## src/rtl/cpu_defs_pkg.sv

```systemverilog
// Shared definitions for the hardwired datapath controller:
// opcodes, state encoding, IR field positions and opcode classification.
package cpu_defs_pkg;

  localparam int OPC_W    = 5;
  localparam int REG_W    = 4;
  localparam int NUM_REGS = 16;

  localparam int OPC_LSB = 27;
  localparam int RA_LSB  = 23;
  localparam int RB_LSB  = 19;
  localparam int RC_LSB  = 15;

  localparam logic [OPC_W-1:0] OP_ADD  = 5'b00011;
  localparam logic [OPC_W-1:0] OP_SUB  = 5'b00100;
  localparam logic [OPC_W-1:0] OP_AND  = 5'b00101;
  localparam logic [OPC_W-1:0] OP_OR   = 5'b00110;
  localparam logic [OPC_W-1:0] OP_ROR  = 5'b00111;
  localparam logic [OPC_W-1:0] OP_ROL  = 5'b01000;
  localparam logic [OPC_W-1:0] OP_SHR  = 5'b01001;
  localparam logic [OPC_W-1:0] OP_SHRA = 5'b01010;
  localparam logic [OPC_W-1:0] OP_SHL  = 5'b01011;
  localparam logic [OPC_W-1:0] OP_MUL  = 5'b01111;
  localparam logic [OPC_W-1:0] OP_DIV  = 5'b10000;
  localparam logic [OPC_W-1:0] OP_NEG  = 5'b10001;
  localparam logic [OPC_W-1:0] OP_NOT  = 5'b10010;
  localparam logic [OPC_W-1:0] OP_NOP  = 5'b11010;
  localparam logic [OPC_W-1:0] OP_HALT = 5'b11011;

  localparam logic [3:0] ST_IDLE = 4'd0;
  localparam logic [3:0] ST_T0   = 4'd1;
  localparam logic [3:0] ST_T1   = 4'd2;
  localparam logic [3:0] ST_T2   = 4'd3;
  localparam logic [3:0] ST_T3   = 4'd4;
  localparam logic [3:0] ST_T4   = 4'd5;
  localparam logic [3:0] ST_T5   = 4'd6;
  localparam logic [3:0] ST_T6   = 4'd7;
  localparam logic [3:0] ST_HALT = 4'd8;

  typedef enum logic [3:0] {
    S_IDLE = ST_IDLE,
    S_T0   = ST_T0,
    S_T1   = ST_T1,
    S_T2   = ST_T2,
    S_T3   = ST_T3,
    S_T4   = ST_T4,
    S_T5   = ST_T5,
    S_T6   = ST_T6,
    S_HALT = ST_HALT
  } state_e;

  typedef enum logic [2:0] {
    CLS_BINARY,
    CLS_UNARY,
    CLS_NOP,
    CLS_HALT,
    CLS_ILLEGAL
  } op_class_e;

  function automatic op_class_e classify_op(input logic [OPC_W-1:0] opc);
    case (opc)
      OP_ADD, OP_SUB, OP_AND, OP_OR, OP_ROR, OP_ROL,
      OP_SHR, OP_SHRA, OP_SHL, OP_MUL, OP_DIV: classify_op = CLS_BINARY;
      OP_NEG, OP_NOT:                          classify_op = CLS_UNARY;
      OP_NOP:                                  classify_op = CLS_NOP;
      OP_HALT:                                 classify_op = CLS_HALT;
      default:                                 classify_op = CLS_ILLEGAL;
    endcase
  endfunction

  // mul/div write a 64-bit product/quotient pair and need the extra HI cycle.
  function automatic logic is_muldiv(input logic [OPC_W-1:0] opc);
    is_muldiv = (opc == OP_MUL) || (opc == OP_DIV);
  endfunction

endpackage

```

## src/rtl/reg_select_decoder.sv

```systemverilog
// 4-to-16 one-hot general-purpose-register select; all zero when disabled.
module reg_select_decoder
  import cpu_defs_pkg::*;
(
  input  logic [REG_W-1:0]    idx_i,
  input  logic                en_i,
  output logic [NUM_REGS-1:0] onehot_o
);

  always_comb begin
    onehot_o = '0;
    if (en_i) begin
      onehot_o[idx_i] = 1'b1;
    end
  end

endmodule

```

## src/rtl/alu_control_unit.sv

```systemverilog
// Hardwired Moore controller sequencing the datapath through fetch (T0-T2),
// decode (T3) and execute (T4-T6) for ALU, mul/div, nop and halt instructions.
module alu_control_unit
  import cpu_defs_pkg::*;
#(
  parameter int unsigned MEM_WAIT = 0
) (
  input  logic        Clock,
  input  logic        clear,
  input  logic        run,
  input  logic [31:0] IR,
  output logic        PCout,
  output logic        Zhighout,
  output logic        Zlowout,
  output logic        MDRout,
  output logic        HIout,
  output logic        LOout,
  output logic        MARin,
  output logic        Zin,
  output logic        PCin,
  output logic        MDRin,
  output logic        IRin,
  output logic        Yin,
  output logic        HIin,
  output logic        LOin,
  output logic        IncPC,
  output logic        Read,
  output logic [15:0] Rin,
  output logic [15:0] Rout,
  output logic [4:0]  alu_op,
  output logic        busy,
  output logic        halted,
  output logic        illegal
);

  localparam logic [3:0] WAIT_LAST = 4'(MEM_WAIT);

  state_e     state_q, state_d;
  logic [3:0] cnt_q, cnt_d;

  logic [OPC_W-1:0] opcode;
  logic [REG_W-1:0] ra, rb, rc;
  op_class_e        op_class;
  logic             op_muldiv;

  logic             rin_en, rout_en;
  logic [REG_W-1:0] rin_idx, rout_idx;

  logic unused_ir_bits;

  assign opcode    = IR[OPC_LSB +: OPC_W];
  assign ra        = IR[RA_LSB +: REG_W];
  assign rb        = IR[RB_LSB +: REG_W];
  assign rc        = IR[RC_LSB +: REG_W];
  assign op_class  = classify_op(opcode);
  assign op_muldiv = is_muldiv(opcode);
  assign unused_ir_bits = ^IR[RC_LSB-1:0];

  // No instruction in this set transfers HI/LO back onto the bus.
  assign HIout = 1'b0;
  assign LOout = 1'b0;

  assign busy   = (state_q != S_IDLE) && (state_q != S_HALT);
  assign halted = (state_q == S_HALT);

  always_ff @(posedge Clock) begin
    if (clear) begin
      state_q <= S_IDLE;
      cnt_q   <= '0;
    end else begin
      state_q <= state_d;
      cnt_q   <= cnt_d;
    end
  end

  // The T1 wait counter only advances while the memory read is still pending,
  // so it reads zero on every entry into T1.
  always_comb begin
    cnt_d = '0;
    if ((state_q == S_T1) && (cnt_q != WAIT_LAST)) begin
      cnt_d = cnt_q + 4'd1;
    end
  end

  always_comb begin
    state_d  = state_q;
    PCout    = 1'b0;
    Zhighout = 1'b0;
    Zlowout  = 1'b0;
    MDRout   = 1'b0;
    MARin    = 1'b0;
    Zin      = 1'b0;
    PCin     = 1'b0;
    MDRin    = 1'b0;
    IRin     = 1'b0;
    Yin      = 1'b0;
    HIin     = 1'b0;
    LOin     = 1'b0;
    IncPC    = 1'b0;
    Read     = 1'b0;
    alu_op   = '0;
    illegal  = 1'b0;
    rin_en   = 1'b0;
    rin_idx  = ra;
    rout_en  = 1'b0;
    rout_idx = rb;

    case (state_q)
      S_IDLE: begin
        if (run) state_d = S_T0;
      end
      S_T0: begin
        PCout   = 1'b1;
        MARin   = 1'b1;
        IncPC   = 1'b1;
        Zin     = 1'b1;
        state_d = S_T1;
      end
      S_T1: begin
        Read = 1'b1;
        if (cnt_q == 4'd0) begin
          Zlowout = 1'b1;
          PCin    = 1'b1;
        end
        if (cnt_q == WAIT_LAST) begin
          MDRin   = 1'b1;
          state_d = S_T2;
        end
      end
      S_T2: begin
        MDRout  = 1'b1;
        IRin    = 1'b1;
        state_d = S_T3;
      end
      S_T3: begin
        case (op_class)
          CLS_BINARY: begin
            rout_en  = 1'b1;
            rout_idx = rb;
            Yin      = 1'b1;
            state_d  = S_T4;
          end
          CLS_UNARY:   state_d = S_T4;
          CLS_HALT:    state_d = S_HALT;
          CLS_ILLEGAL: begin
            illegal = 1'b1;
            state_d = run ? S_T0 : S_IDLE;
          end
          default:     state_d = run ? S_T0 : S_IDLE;
        endcase
      end
      // Unary ops take their single operand from rb; binary ops pair Y with rc.
      S_T4: begin
        alu_op   = opcode;
        Zin      = 1'b1;
        rout_en  = 1'b1;
        rout_idx = (op_class == CLS_UNARY) ? rb : rc;
        state_d  = S_T5;
      end
      S_T5: begin
        Zlowout = 1'b1;
        if (op_muldiv) begin
          LOin    = 1'b1;
          state_d = S_T6;
        end else begin
          rin_en  = 1'b1;
          rin_idx = ra;
          state_d = run ? S_T0 : S_IDLE;
        end
      end
      S_T6: begin
        Zhighout = 1'b1;
        HIin     = 1'b1;
        state_d  = run ? S_T0 : S_IDLE;
      end
      S_HALT: begin
        state_d = S_HALT;
      end
      default: begin
        state_d = S_IDLE;
      end
    endcase
  end

  reg_select_decoder u_rin_dec (
    .idx_i    (rin_idx),
    .en_i     (rin_en),
    .onehot_o (Rin)
  );

  reg_select_decoder u_rout_dec (
    .idx_i    (rout_idx),
    .en_i     (rout_en),
    .onehot_o (Rout)
  );

endmodule
```

## config.mk

```make
export PLATFORM = ihp-sg13g2
export DESIGN_NAME = alu_control_unit
export DESIGN_NICKNAME = d
export VERILOG_FILES = /design/src/rtl/cpu_defs_pkg.sv /design/src/rtl/reg_select_decoder.sv /design/src/rtl/alu_control_unit.sv
export SDC_FILE = /design/constraint.sdc
export NUM_CORES = 1
export LEC_CHECK = 0
export BUFFER_PORTS_ARGS = -buffer_cell sg13g2_buf_2
export CORE_MARGIN = 22
export CORE_UTILIZATION = 48
export DETAILED_ROUTE_END_ITERATION = 6
export HOLD_SLACK_MARGIN = 0.03
export PLACE_DENSITY_LB_ADDON = 0.3
export SLEW_MARGIN = 20
export SYNTH_ARGS = -nofsm -noshare
export SYNTH_HDL_FRONTEND = slang
export SYNTH_SLANG_ARGS = --single-unit
export TNS_END_PERCENT = 5
```

## constraint.sdc

```tcl
create_clock -name Clock -period 2.3 [get_ports Clock]
set_input_delay 0 -clock Clock [delete_from_list [all_inputs] [get_ports Clock]]
set_output_delay 0 -clock Clock [all_outputs]
set_load 0.03 [all_outputs]
```

### After elaboration in Yosys (flattened, before gate mapping)

Memory sizes are Yosys's and may differ from the RTL's.
Index checks and enable logic that the tools add are counted.

* ROM bits: 96
* memories kept: 1
* register bits: 8
* word-level logic and storage cells: 71
* input port bits: 35
* output and inout port bits: 56

Memory list
* (no name shown): depth 32, bits a word 3, rd ports 1, clocked after memory_dff 0, write ports 0, line cpu_defs_pkg.sv:61 `case (opc)`

* bitwise operators: 1
* reductions and logical operators: 14
* order comparisons: 4
* add/subtract/negate cells: 1
* equal/unequal tests: 16
* multiplexer cells: 32

Operators with widths (count)
* case mux 4 bit (9 select lines): 1
* two-way mux 16 bit: 2
* two-way mux 1 bit: 18
* == test 4 x 3 -> 1 bit (second input constant): 4
* two-way mux 4 bit: 4
* < comparator 4 x 5 -> 1 bit (second input constant): 2
* demux 1 bit (select 4 bit): 2
* == test 4 x 2 -> 1 bit (second input constant): 2
* >= comparator 4 x 1 -> 1 bit (second input constant): 2
* logical NOT 4 bit: 2
* case mux 4 bit (2 select lines): 1
* nonzero test 4 bit: 2
* OR reduction 2 bit: 3
* == test 5 x 4 -> 1 bit (second input constant): 1
* == test 5 bit (second input constant): 1
* two-way mux 5 bit: 1
* adder 4 x 1 -> 4 bit (second input constant): 1
* == test 4 x 1 -> 1 bit (second input constant): 1
* == test 4 bit (second input constant): 1
* logical AND 1 bit: 4
* inequality test 4 bit (second input constant): 1
* case mux 1 bit (2 select lines): 2
* == test 3 x 1 -> 1 bit (second input constant): 1
* == test 3 x 2 -> 1 bit (second input constant): 1
* 8 further kinds: 8

### Depth between registers and ports, before layout

Gate-level depths: netlist of run 1.
An unclocked memory read counts as a cell.

* depth after elaboration: 9
* gate-level depth with buffers: 6
* mapped depth without buffers: 5

### By module

A second synthesis of run 1 with hierarchy kept.

* cells, all modules: 160
* area total of the unflattened synthesis: 1886.9 µm²

Modules (own cells, without submodules)
* alu_control_unit: cells each 114, seq. area each 391.9 µm², times used 1, area each 1466.0 µm²
* reg_select_decoder at u_rout_dec: cells each 23, seq. area each 0.0 µm², times used 1, area each 214.1 µm²
* reg_select_decoder at u_rin_dec: cells each 23, seq. area each 0.0 µm², times used 1, area each 206.8 µm²

### Worst setup path after synthesis of run 1

OpenSTA, ideal clock, no wires.

* kind: reg2out
* from: register state_q[0]
* to: output port Rout[12]
* stages on the path, launching flop included: 6
* buffers on the path: 0
* arrival: 1.292 ns
* path slack: 1.008 ns
* required time: 2.300 ns
* cell sequence: dfrbpq_1 nor2b_1 nand2_1 a21oi_2 mux2_1 nor3_1

* cells in the longest elaborated chain, start to end: 7
* elaborated cells on any way between the ends: 10
* those cells by class: order compare (2); eq/ne (2); mux (5); reduce/logical (1)

Ends and longest elaborated chain
* start, declared: line alu_control_unit.sv:38 `state_e state_q, state_d;`
* start signal, assigned: line alu_control_unit.sv:71 `state_q <= state_d;`
* == test 4 x 3 -> 1 bit: line alu_control_unit.sv:108 `case (state_q)`
* two-way mux 4 bit
* < comparator 4 x 5 -> 1 bit (implied by the code) / >= comparator 4 x 1 -> 1 bit (equally long branches): line reg_select_decoder.sv:13 `onehot_o[idx_i] = 1'b1;`
* logical AND 1 bit (implied by the code): line reg_select_decoder.sv:13
* two-way mux 1 bit (implied by the code): line reg_select_decoder.sv:13
* demux 1 bit (select 4 bit): line reg_select_decoder.sv:13
* two-way mux 16 bit (*): line reg_select_decoder.sv:12 `if (en_i) begin`
* end, declared: line alu_control_unit.sv:29 `output logic [15:0] Rout,`

Mark *: on every way between the ends. The rest lies on a longest branch, timed or not.

### Final worst setup path of run 1

* from: register state_q[0]
* to: output port Rout[4]

Same word-level chain as after synthesis.

==> results of run 1 <==
==> layer usage <==
layer,GRT usage,vias up
Metal1,-,737
Metal2,0.157,619
Metal3,0.114,12
Metal4,0,0
Metal5,0,-
==> cell families (layout without fill, tap and decap cells) <==
kind of cell / after synthesis / count (layout) / synth area share
AOI/OAI and AO/OA: 23 / 23 / 0.123
xor gates and xnor gates: 4 / 4 / 0.0288
buffers and inverters: 15 / 86 / 0.0559
DFF: 8 / 8 / 0.195
muxes: 8 / 8 / 0.0721
other: 2 / 10 / 0.00721
and+or+nand+nor: 112 / 112 / 0.518
==> state kept, by name (all words and copies together) (netlist names) <==
| name | cells |
|---|---|
| cnt_q | 4 |
| state_q | 4 |
==> cell usage after synthesis <==
| cell type | count | area (sq um) |
|---|---|---|
| buf_1 | 7 | 50.8 |
| nand3b_1 | 2 | 25.4 |
| a21oi_1 | 8 | 72.6 |
| tiehi | 1 | 7.26 |
| mux2_1 | 8 | 145 |
| a221oi_1 | 3 | 43.5 |
| nor3_2 | 9 | 147 |
| nor2_1 | 23 | 167 |
| nor3_1 | 14 | 127 |
| inv_1 | 7 | 38.1 |
| nor2b_2 | 1 | 12.7 |
| and2_1 | 11 | 99.8 |
| tielo | 1 | 7.26 |
| xor2_1 | 3 | 43.5 |
| xnor2_1 | 1 | 14.5 |
| and4_1 | 1 | 14.5 |
| o21ai_1 | 6 | 54.4 |
| a21oi_2 | 2 | 29.0 |
| or2_1 | 7 | 63.5 |
| nand3_1 | 5 | 45.4 |
| nand2b_1 | 18 | 163 |
| nor4_1 | 1 | 10.9 |
| buf_8 | 1 | 23.6 |
| nand4_1 | 2 | 21.8 |
| nor2b_1 | 4 | 36.3 |
| nand2_1 | 13 | 94.3 |
| a21o_1 | 3 | 38.1 |
| a22oi_1 | 1 | 10.8 |
| or4_1 | 1 | 14.5 |
| dfrbpq_1 | 8 | 392 |
==> cells in the final DEF, fill, tap and decap left out, types with 6 or more instances in the layout <==
cell type   n
nor3_2      9
nor3_1     14
nor2_1     23
a21oi_1     8
mux2_1      8
nand2b_1   18
inv_1       7
dfrbpq_1    8
tiehi       8
nand2_1    13
o21ai_1     6
or2_1       7
buf_2      76
and2_1     11
==> power groups by stage <==
stage          combinational (mW)  sequential (mW)  clock, mW
2_1_floorplan               0.148            0.209          0
5_1_grt                     0.228            0.211     0.0597
3_3_place_gp                0.207            0.212          0
4_1_cts                     0.210            0.210     0.0537
6_report                    0.210            0.210     0.0521
3_5_place_dp                0.209            0.212          0
==> area by class of cell <==
class / count / area, sq um / area share
multi-input cells: 147 / 1500 / 0.552
repair buffers: 76 / 684 / 0.253
flip-flops and latches: 8 / 392 / 0.145
tie cells: 10 / 72.6 / 0.0268
inverters: 7 / 38.1 / 0.0141
clock buffers: 3 / 27.2 / 0.0100
==> tightest hold or removal path: cells and delay by family <==
kind	cells	cell delay, ps
simple gates	1	70
buf+inv	1	60
compound gates	1	30
==> through the flow <==
stage          instance area [sq um]  setup WS (ps)  utilization  power, mW
2_1_floorplan                   2070           1010            -      0.357
3_3_place_gp                    2680            883        0.689      0.419
3_5_place_dp                    2680            893        0.689      0.421
4_1_cts                         2710            718        0.696      0.473
5_1_grt                         2710            551        0.696      0.499
6_report                        2710            717        0.696      0.472
==> worst max path at each step <==
stage	depth (start not counted)	endpoint
2_1_floorplan	5	Rout[12]
3_3_place_gp	6	Rout[15]
3_5_place_dp	6	Rout[0]
4_1_cts	6	Rout[1]
5_1_grt	6	Rout[15]
6_report	6	Rout[4]
==> impl_metrics.sql, run 1 <==
INSERT INTO impl_metrics (metric_group, metric, value, unit) VALUES
('sta', 'period_needed', '1580', 'ps'),
('worst_setup_path', 'worstPathCellList', 'nor2b_1 > nand2_1 > a21oi_2 > mux2_1 > nor3_1 > buf_2', ''),
('global_route', 'grt_max_degree', '9', ''),
('clock_network', 'tritoncts', 'built', ''),
('layout', 'antenna_cells_inserted', '0', ''),
('global_route', 'global_route.usage.total', '0.0664', ''),
('layout', 'area.growth.synth_to_final', '34.5', '%'),
('yosys', 'synth-warning-count', '1', ''),
('sta', 'maxSlewViolCount', '0', ''),
('floorplanning', 'die-area', '0.0118', 'sq mm'),
('clock_network', 'insertion_delay', '150', 'ps'),
('place', 'dp_cells', '248', ''),
('yosys', 'synth.yosys.seq_area_share', '0.195', ''),
('drt', 'route.top_layer_used', 'Metal4', ''),
('drt', 'wl_metal2', '2850', 'microns'),
('power', 'p_leak', '83.4', 'nW'),
('sta', 'worst_slew_pin_slew', '334', 'ps'),
('power', 'total_switching_power', '0.169', 'mW'),
('worst_setup_path', 'timing.rr.end', 'state_q[2]$_SDFFE_PP0P_', ''),
('worst_setup_path', 'worstSetupStartpointType', 'flop', ''),
('clock_network', 'cts_hold_buf', '0', ''),
('power', 'worst_ir_drop_vdd', '1.66', 'mV'),
('drt', 'drt_iter0_markers', '65', ''),
('run_status', 'status', 'finished, final reports clean', ''),
('floorplanning', 'io-pin-count', '91', ''),
('worst_setup_path', 'worst-setup-path-type', 'flop to output pin', ''),
('clock_network', 'cts_sinks', '8', ''),
('clock_network', 'cts_buffers', '3', ''),
('place', 'io_buffers', '73', ''),
('power', 'power.density', '174', 'mW/mm^2'),
('clock_network', 'cts.clk_slew.worst_paths', '40', 'ps'),
('yosys', 'synthesis.area', '0.00201', 'sq mm'),
('hold_path', 'holdPathStages', '3', ''),
('place', 'gp_congestion', '0.607', ''),
('floorplanning', 'floorplan.die.height', '109', 'microns'),
('worst_setup_path', 'cp.buffers_inverters', '1', ''),
('drt', 'route.detailed.wl_per_inst', '23.0', 'microns'),
('drt', 'route.metal3.wl', '2870', 'microns'),
('power', 'share_seq_of_total_power', '0.444', ''),
('drt', 'detailroute.wirelength.metal4', '33', 'microns'),
('clock_network', 'cts_htree_levels', '1', ''),
('yosys', 'syn_avg_cell_area', '11.7', 'sq um'),
('floorplanning', 'tap-cell-count', '0', ''),
('worst_setup_path', 'rrSetupSlack', '940', 'ps'),
('run', 'max_cap_viol_count', '0', ''),
('worst_setup_path', 'slowest_delay', '270', 'ps'),
('global_route', 'global_route_wire_length_before_repair', '8910', 'microns'),
('worst_setup_path', 'cp_top_family', 'simple AND/OR/NAND/NOR gates', ''),
('layout', 'fin_nets', '288', ''),
('floorplanning', 'floorplan.initialDensity', '0.518', ''),
('layout', 'fraction_of_final_layout_cells_with_drive_strength_greater_than_1', '0.351', ''),
('sta', 'hold_viol', '0', ''),
('drt', 'route.detailed.drc', '0', ''),
('worst_setup_path', 'worst_ep_arrival_time', '1580', 'ps'),
('layout', 'instances_no_fill', '251', ''),
('worst_setup_path', 'r2r-start', 'state_q[2]$_SDFFE_PP0P_', ''),
('worst_setup_path', 'timing.critical_path.required', '2300', 'ps'),
('sta', 'maxClockFrequency', '632', 'MHz'),
('power', 'switching_share', '0.358', ''),
('hold_path', 'min_to', 'state_q[3]$_SDFFE_PP0P_', ''),
('drt', 'via_count', '1368', ''),
('sta', 'final.hold.worst_slack', '40.9', 'ps'),
('global_route', 'first_global_vias', '1373', ''),
('sta', 'pins_over_their_fanout_limit', '0', ''),
('clock_network', 'cts_post_setup_buffers_inserted', '0', ''),
('sta', 'final_min_period_over_clock_period', '0.688', ''),
('worst_setup_path', 'path_max_fanout', '8', ''),
('sta', 'final-setup-viol-count', '0', ''),
('hold_path', 'holdCritPathClass', 'input pin to flop', ''),
('power', 'power.share.clock', '0.111', ''),
('sta', 'finClkSkew', '1.70', 'ps');
No activity file was read; power rests on OpenSTA's default activity.
==> run 2, diff against run 1 <==
--- a/config.mk
+++ b/config.mk
@@ -7,7 +7,7 @@
 export LEC_CHECK = 0
 export BUFFER_PORTS_ARGS = -buffer_cell sg13g2_buf_2
 export CORE_MARGIN = 22
-export CORE_UTILIZATION = 48
+export CORE_UTILIZATION = 40
 export DETAILED_ROUTE_END_ITERATION = 6
 export HOLD_SLACK_MARGIN = 0.03
 export PLACE_DENSITY_LB_ADDON = 0.3
==> constraint.sdc (replaced) <==
create_clock -name Clock -period 1.3 [get_ports Clock]
set_input_delay 0 -clock Clock [delete_from_list [all_inputs] [get_ports Clock]]
set_output_delay 0 -clock Clock [all_outputs]
set_load 0.03 [all_outputs]
==> run 2 against run 1 <==
Wire length increased by 6.4%. Critical path depth increased by 1. Critical endpoint is now Rout[15]. Design area increased by 10%. Sequential share of layout area decreased by 1.2 points. Largest cell class unchanged. First-iteration DRC count increased by 12%. Clock skew decreased by 0.72 ps. Combinational power increased by 110%. Clock power increased to 2.5 times the previous value. Highest routed layer unchanged. Largest power group is now combinational cells.
==> impl_metrics.sql, run 2 (synthesized netlist as in run 1, its figures left out) <==
INSERT INTO impl_metrics (metric_group, metric, value, unit) VALUES
('sta', 'maxClockFrequency', '790', 'MHz'),
('floorplanning', 'placement_rows', '18', ''),
('layout', 'fin_nets', '305', ''),
('worst_setup_path', 'path_max_fanout', '7', ''),
('layout', 'layout.cells.most_common', 'buf_2', ''),
('floorplanning', 'core', '0.00480', 'sq mm'),
('worst_setup_path', 'endpoint_kind', 'output pin', ''),
('drt', 'via_count', '1409', ''),
('layout', 'mostFrequentLayoutCells', 'buf_2 (74), nor2_1 (20), nand2b_1 (18)', ''),
('power', 'internal_power_contribution', '0.612', 'mW'),
('place', 'post-dp-hpwl', '5100', 'microns'),
('drt', 'detailroute.wirelength.metal4', '22', 'microns'),
('run', 'max_cap_viol_count', '0', ''),
('sta', 'finClkSkew', '0.981', 'ps'),
('drt', 'route.detailed.drc', '0', ''),
('power', 'worst_ir_drop_vdd', '2.40', 'mV'),
('sta', 'maxSlewHeadroom', '0.906', ''),
('place', 'pre_cts_ws', '43.8', 'ps'),
('worst_setup_path', 'worst-setup-path-type', 'flop to output pin', ''),
('hold_path', 'holdCritPathClass', 'input pin to flop', ''),
('floorplanning', 'floorplan.initialDensity', '0.420', ''),
('power', 'switching_share', '0.345', ''),
('layout', 'utilization', '0.623', ''),
('worst_setup_path', 'timing.critical_path.required', '1300', 'ps'),
('floorplanning', 'io-pin-count', '91', ''),
('worst_setup_path', 'worst_ep_arrival_time', '1270', 'ps'),
('layout', 'antenna_cells_inserted', '0', ''),
('drt', 'route.metal3.wl', '3230', 'microns'),
('drt', 'drt_iter0_markers', '73', ''),
('sta', 'period_needed', '1270', 'ps'),
('power', 'combinational_fraction_of_design_power', '0.463', ''),
('place', 'placedInstanceArea', '0.00275', 'sq mm'),
('sta', 'worst_slack', '33.9', 'ps'),
('global_route', 'global_route.usage.total', '0.0606', ''),
('sta', 'final_min_period_over_clock_period', '0.974', ''),
('sta', 'pins_over_their_fanout_limit', '0', ''),
('hold_path', 'holdPathStages', '3', ''),
('place', 'gp_congestion', '0.577', ''),
('global_route', 'first_global_vias', '1401', ''),
('power', 'design_power_total', '0.935', 'mW'),
('sta', 'maxSlewViolCount', '0', ''),
('sta', 'worst_slew_pin_slew', '235', 'ps'),
('clock_network', 'cts_sinks', '8', ''),
('floorplanning', 'die-area', '0.0132', 'sq mm'),
('global_route', 'grt_max_degree', '9', ''),
('drt', 'wl_metal2', '2880', 'microns'),
('sta', 'hold_viol', '0', ''),
('drt', 'via_per_inst', '5.26', ''),
('layout', 'finalInstanceArea', '0.00299', 'sq mm'),
('clock_network', 'tritoncts', 'built', ''),
('clock_network', 'cts_buffers', '3', ''),
('layout', 'fillers', '280', ''),
('drt', 'drtPass1Iterations', '4', ''),
('layout', 'layout_top_registers', 'cnt_q x4, state_q x4', ''),
('run_status', 'status', 'finished, final reports clean', ''),
('global_route', 'global_route_wire_length_before_repair', '8820', 'microns'),
('clock_network', 'cts_htree_levels', '1', ''),
('worst_setup_path', 'worstSetupStartpointType', 'flop', ''),
('clock_network', 'cts_max_path_buffers', '2', ''),
('power', 'power.density', '312', 'mW/mm^2'),
('power', 'power.share.clock', '0.142', ''),
('sta', 'grt_setup_unrepaired', 'true', ''),
('sta', 'final-setup-viol-count', '0', ''),
('power', 'total_switching_power', '0.323', 'mW'),
('drt', 'totalWireLength', '6130', 'microns'),
('clock_network', 'cts.clk_slew.worst_paths', '30', 'ps'),
('place', 'io_buffers', '73', ''),
('layout', 'fraction_of_final_layout_cells_with_drive_strength_greater_than_1', '0.429', ''),
('floorplanning', 'die_width', '115', 'microns'),
('drt', 'route.detailed.wl_per_inst', '22.9', 'microns'),
('drt', 'count_of_nets_left_with_antenna_violations_after_detail_routing', '0', ''),
('global_route', 'antenna_found_initial', '0', ''),
('clock_network', 'cts-root-buf', 'buf_4', ''),
('layout', 'area.growth.synth_to_final', '48.6', '%'),
('floorplanning', 'tap-cell-count', '0', ''),
('power', 'p_leak', '129', 'nW'),
('global_route', 'globalRoute.totalOverflow', '0', ''),
('clock_network', 'insertion_delay', '160', 'ps'),
('worst_setup_path', 'worst_r2r_path_depth', '5', ''),
('power', 'share_seq_of_total_power', '0.395', ''),
('floorplanning', 'floorplan.die.height', '115', 'microns');
[run 2: changes by cell type in the layout (fill, tap and decap cells not counted), sizes merged]
| cell | change |
|---|---|
| dlygate4sd3 | +1 |
| buf | +16 |
[run 2: final cells by class]
| type | count | area (sq um) | share of cell area |
|---|---|---|---|
| Timing Repair Buffer | 93 | 873 | 0.292 |
| Multi-Input combinational cell | 147 | 1570 | 0.525 |
| Clock buffer | 3 | 43.5 | 0.0146 |
| Inverter | 7 | 38.1 | 0.0127 |
| Sequential cell | 8 | 396 | 0.132 |
| Tie cell | 10 | 72.6 | 0.0243 |
[run 2: what timing repair did]
action                     in CTS  in global routing
setup endpoints to repair      17                 32
hold buffers                    1                  0
cloned                          0                  0
hold endpoints to repair        1                  0
pin swaps                       1                  6
setup buffers                   3                  4
resized for setup               3                 24
[run 2: through the flow]
step	instances	hold slack, ps	TNS (ps)
final	268	91.4	0
after global routing	268	113	-295
after CTS	264	94.3	0
after detailed placement	257	194	0
after global placement	257	193	0
after floorplan	180	79.6	0
[run 2: worst max-delay path, cell delays in order, from the launching register on]
cell and delay [ps]:
dfrbpq_1 180, nor2b_2 140, nand2_2 90, a221oi_1 150, a21oi_2 140, buf_4 130, nor3_1 120, buf_2 150
[run 2: path summary, 6_finish.rpt]
check        slack (ps)                      end                     from
min reg2reg         320      cnt_q[0]$_SDFF_PP0_      cnt_q[0]$_SDFF_PP0_
max                  30                 Rout[15]  state_q[2]$_SDFFE_PP0P_
max reg2reg         240  state_q[2]$_SDFFE_PP0P_      cnt_q[0]$_SDFF_PP0_
min                  90  state_q[3]$_SDFFE_PP0P_                   IR[27]
[run 2: metal layers]
| metal | vias to the layer above | GRT usage | part of all wire |
|---|---|---|---|
| Metal1 | 770 | - | - |
| Metal5 | - | 0 | 0 |
| Metal3 | 6 | 0.110 | 0.53 |
| Metal2 | 633 | 0.135 | 0.47 |
| Metal4 | 0 | 0 | 0.0036 |
[run 2: power by group through the flow]
stage | Clock (mW) | Combinational (mW) | Sequential (mW)
3_5_place_dp | 0 | 0.395 | 0.368
3_3_place_gp | 0 | 0.392 | 0.367
2_1_floorplan | 0 | 0.262 | 0.370
5_1_grt | 0.149 | 0.467 | 0.371
6_report | 0.132 | 0.433 | 0.369
4_1_cts | 0.137 | 0.409 | 0.365
==> run 3, diff against run 2 <==
--- a/config.mk
+++ b/config.mk
@@ -10,8 +10,7 @@
 export CORE_UTILIZATION = 40
 export DETAILED_ROUTE_END_ITERATION = 6
 export HOLD_SLACK_MARGIN = 0.03
-export PLACE_DENSITY_LB_ADDON = 0.3
-export SLEW_MARGIN = 20
+export PLACE_DENSITY_LB_ADDON = 0.2
 export SYNTH_ARGS = -nofsm -noshare
 export SYNTH_HDL_FRONTEND = slang
 export SYNTH_SLANG_ARGS = --single-unit
==> run 3 against run 2 <==
Utilization up 1.7 points. Clock skew about the same. Register-to-register slack about the same. Maximum frequency down 2.6%. Critical path depth down 1. Global-route usage up 0.057 points. Setup slack worse by 33 ps. Combinational power up 4.6%. Design area up 2.7%.
==> impl_metrics.sql, run 3 (synthesized netlist as in run 1, its figures left out) <==
INSERT INTO impl_metrics (metric_group, metric, value, unit) VALUES
('run_status', 'status', 'finished, final reports clean', ''),
('hold_path', 'holdPathStages', '3', ''),
('sta', 'final_min_period_over_clock_period', '1.00', ''),
('floorplanning', 'core', '0.00480', 'sq mm'),
('global_route', 'antenna_found_initial', '0', ''),
('drt', 'drt_iter0_markers', '66', ''),
('drt', 'drtPass1Iterations', '4', ''),
('hold_path', 'holdCritPathClass', 'input pin to flop', ''),
('sta', 'tns', '0', 'ps'),
('clock_network', 'cts_max_path_buffers', '2', ''),
('worst_setup_path', 'worst_ep_arrival_time', '1300', 'ps'),
('layout', 'antenna_cells_inserted', '0', ''),
('layout', 'fillers', '281', ''),
('layout', 'layout.cells.most_common', 'buf_2', ''),
('sta', 'worst_slack', '0.638', 'ps'),
('sta', 'period_needed', '1300', 'ps'),
('drt', 'count_of_nets_left_with_antenna_violations_after_detail_routing', '0', ''),
('sta', 'final-setup-viol-count', '0', ''),
('floorplanning', 'tap-cell-count', '0', ''),
('clock_network', 'insertion_delay', '160', 'ps'),
('place', 'dp_cells', '258', ''),
('worst_setup_path', 'worst-setup-path-type', 'flop to output pin', ''),
('power', 'p_leak', '125', 'nW'),
('sta', 'pins_over_their_fanout_limit', '0', ''),
('layout', 'area.growth.synth_to_final', '52.6', '%'),
('layout', 'finalInstanceArea', '0.00307', 'sq mm'),
('worst_setup_path', 'worstSetupStartpointType', 'flop', ''),
('global_route', 'first_global_vias', '1435', ''),
('layout', 'instances_no_fill', '273', ''),
('floorplanning', 'placement_rows', '18', ''),
('sta', 'grt_setup_unrepaired', 'true', ''),
('layout', 'mostFrequentLayoutCells', 'buf_2 (70), nor2_1 (22), buf_1 (19)', ''),
('global_route', 'global_route_wire_length_before_repair', '8730', 'microns'),
('clock_network', 'tritoncts', 'built', ''),
('sta', 'worst_slew_pin_slew', '231', 'ps'),
('clock_network', 'cts.clk_slew.worst_paths', '30', 'ps'),
('sta', 'final.hold.worst_slack', '82.6', 'ps'),
('global_route', 'grt_max_degree', '9', ''),
('worst_setup_path', 'timing.critical_path.required', '1300', 'ps'),
('sta', 'maxSlewHeadroom', '0.908', ''),
('global_route', 'global_route.usage.total', '0.0612', ''),
('drt', 'detailroute.wirelength.metal4', '62', 'microns'),
('power', 'worst_ir_drop_vdd', '3.40', 'mV'),
('floorplanning', 'die-area', '0.0132', 'sq mm'),
('layout', 'ff_latch_area', '394', 'sq um'),
('drt', 'route.detailed.wl_per_inst', '22.9', 'microns'),
('clock_network', 'cts-root-buf', 'buf_4', ''),
('drt', 'totalWireLength', '6240', 'microns'),
('power', 'power.density', '311', 'mW/mm^2'),
('power', 'design_power_total', '0.956', 'mW'),
('layout', 'fin_nets', '310', ''),
('hold_path', 'hold_path_startpoint', 'IR[27]', ''),
('sta', 'maxClockFrequency', '770', 'MHz'),
('place', 'post-dp-hpwl', '5050', 'microns'),
('place', 'gp_congestion', '0.571', ''),
('place', 'pre_cts_ws', '59.5', 'ps'),
('layout', 'layout_top_registers', 'cnt_q x4, state_q x4', ''),
('drt', 'wl_metal2', '3160', 'microns'),
('clock_network', 'cts_htree_levels', '1', ''),
('sta', 'hold_viol', '0', ''),
('drt', 'via_count', '1442', ''),
('worst_setup_path', 'path_max_fanout', '4', ''),
('worst_setup_path', 'worstPathCellList', 'nor2b_2 > buf_1 > and4_1 > nand3b_1 > nor3_1 > buf_2', ''),
('floorplanning', 'die_width', '115', 'microns'),
('layout', 'multi_input_gate_area', '0.00157', 'sq mm'),
('clock_network', 'cts_sinks', '8', ''),
('layout', 'utilization', '0.640', ''),
('floorplanning', 'floorplan.initialDensity', '0.420', ''),
('drt', 'route.metal3.wl', '3020', 'microns'),
('run', 'max_cap_viol_count', '0', ''),
('worst_setup_path', 'critical-path-slowest-cell', 'and4_1', ''),
('layout', 'fraction_of_final_layout_cells_with_drive_strength_greater_than_1', '0.410', ''),
('global_route', 'globalRoute.totalOverflow', '0', ''),
('floorplanning', 'floorplan.die.height', '115', 'microns'),
('drt', 'via_per_inst', '5.28', ''),
('worst_setup_path', 'crit_path_end', 'Rin[4]', ''),
('worst_setup_path', 'r2r-start', 'cnt_q[0]$_SDFF_PP0_', ''),
('worst_setup_path', 'rrSetupSlack', '240', 'ps'),
('worst_setup_path', 'cp-startpoint', 'state_q[2]$_SDFFE_PP0P_', ''),
('sta', 'maxSlewViolCount', '0', ''),
('worst_setup_path', 'slowest_delay', '190', 'ps'),
('floorplanning', 'io-pin-count', '91', ''),
('worst_setup_path', 'endpoint_kind', 'output pin', ''),
('place', 'placedInstanceArea', '0.00276', 'sq mm'),
('worst_setup_path', 'worst_r2r_path_depth', '5', ''),
('worst_setup_path', 'timing.rr.end', 'state_q[2]$_SDFFE_PP0P_', ''),
('drt', 'route.detailed.drc', '0', ''),
('place', 'io_buffers', '73', ''),
('sta', 'finClkSkew', '1.17', 'ps'),
('clock_network', 'cts_buffers', '3', '');
run 3: changes by cell type in the layout (fill, tap and decap cells not counted), sizes merged:
| cell | before | now |
|---|---|---|
| buf | 95 | 100 |
run 3: timing repair:
item                       in CTS  in global routing
hold buffers                    1                  0
gates resized for setup         2                 27
pin swaps                       0                  8
setup endpoints to repair      16                 32
setup buffers                   2                  9
gates cloned                    0                  0
hold endpoints to repair        1                  0
run 3: critical path, delay by kind of cell, from the launching register on:
family	cells	cell delay, ps
AND/OR/NAND/NOR	4	670
buffers and inverters	2	290
flip-flops	1	180
run 3: worst min-delay path by stage:
stage / end / slack, ps
2_1_floorplan: Rin[0] / 80
6_report: state_q[3]$_SDFFE_PP0P_ / 80
5_1_grt: state_q[3]$_SDFFE_PP0P_ / 110
3_5_place_dp: state_q[3]$_SDFFE_PP0P_ / 190
3_3_place_gp: state_q[3]$_SDFFE_PP0P_ / 190
4_1_cts: state_q[3]$_SDFFE_PP0P_ / 80
run 3: final cells by class:
type / instances / area share
clock buffer: 3 / 0.0142
multi-input combinational: 147 / 0.512
timing repair buffer: 98 / 0.309
tie: 10 / 0.0236
sequential: 8 / 0.128
inverter: 7 / 0.0124
run 3: layer usage:
metal	share of wire	vias up	track usage
Metal2	0.51	646	0.149
Metal3	0.48	14	0.102
Metal4	0.0099	0	0
Metal5	0	-	0
Metal1	-	782	-
run 3: where the power goes:
part / switching (mW) / internal [mW] / total, mW
clock: 0.0507 / 0.0842 / 0.135
combinational: 0.268 / 0.185 / 0.453
sequential: 0.0123 / 0.356 / 0.368
total: 0.331 / 0.624 / 0.956
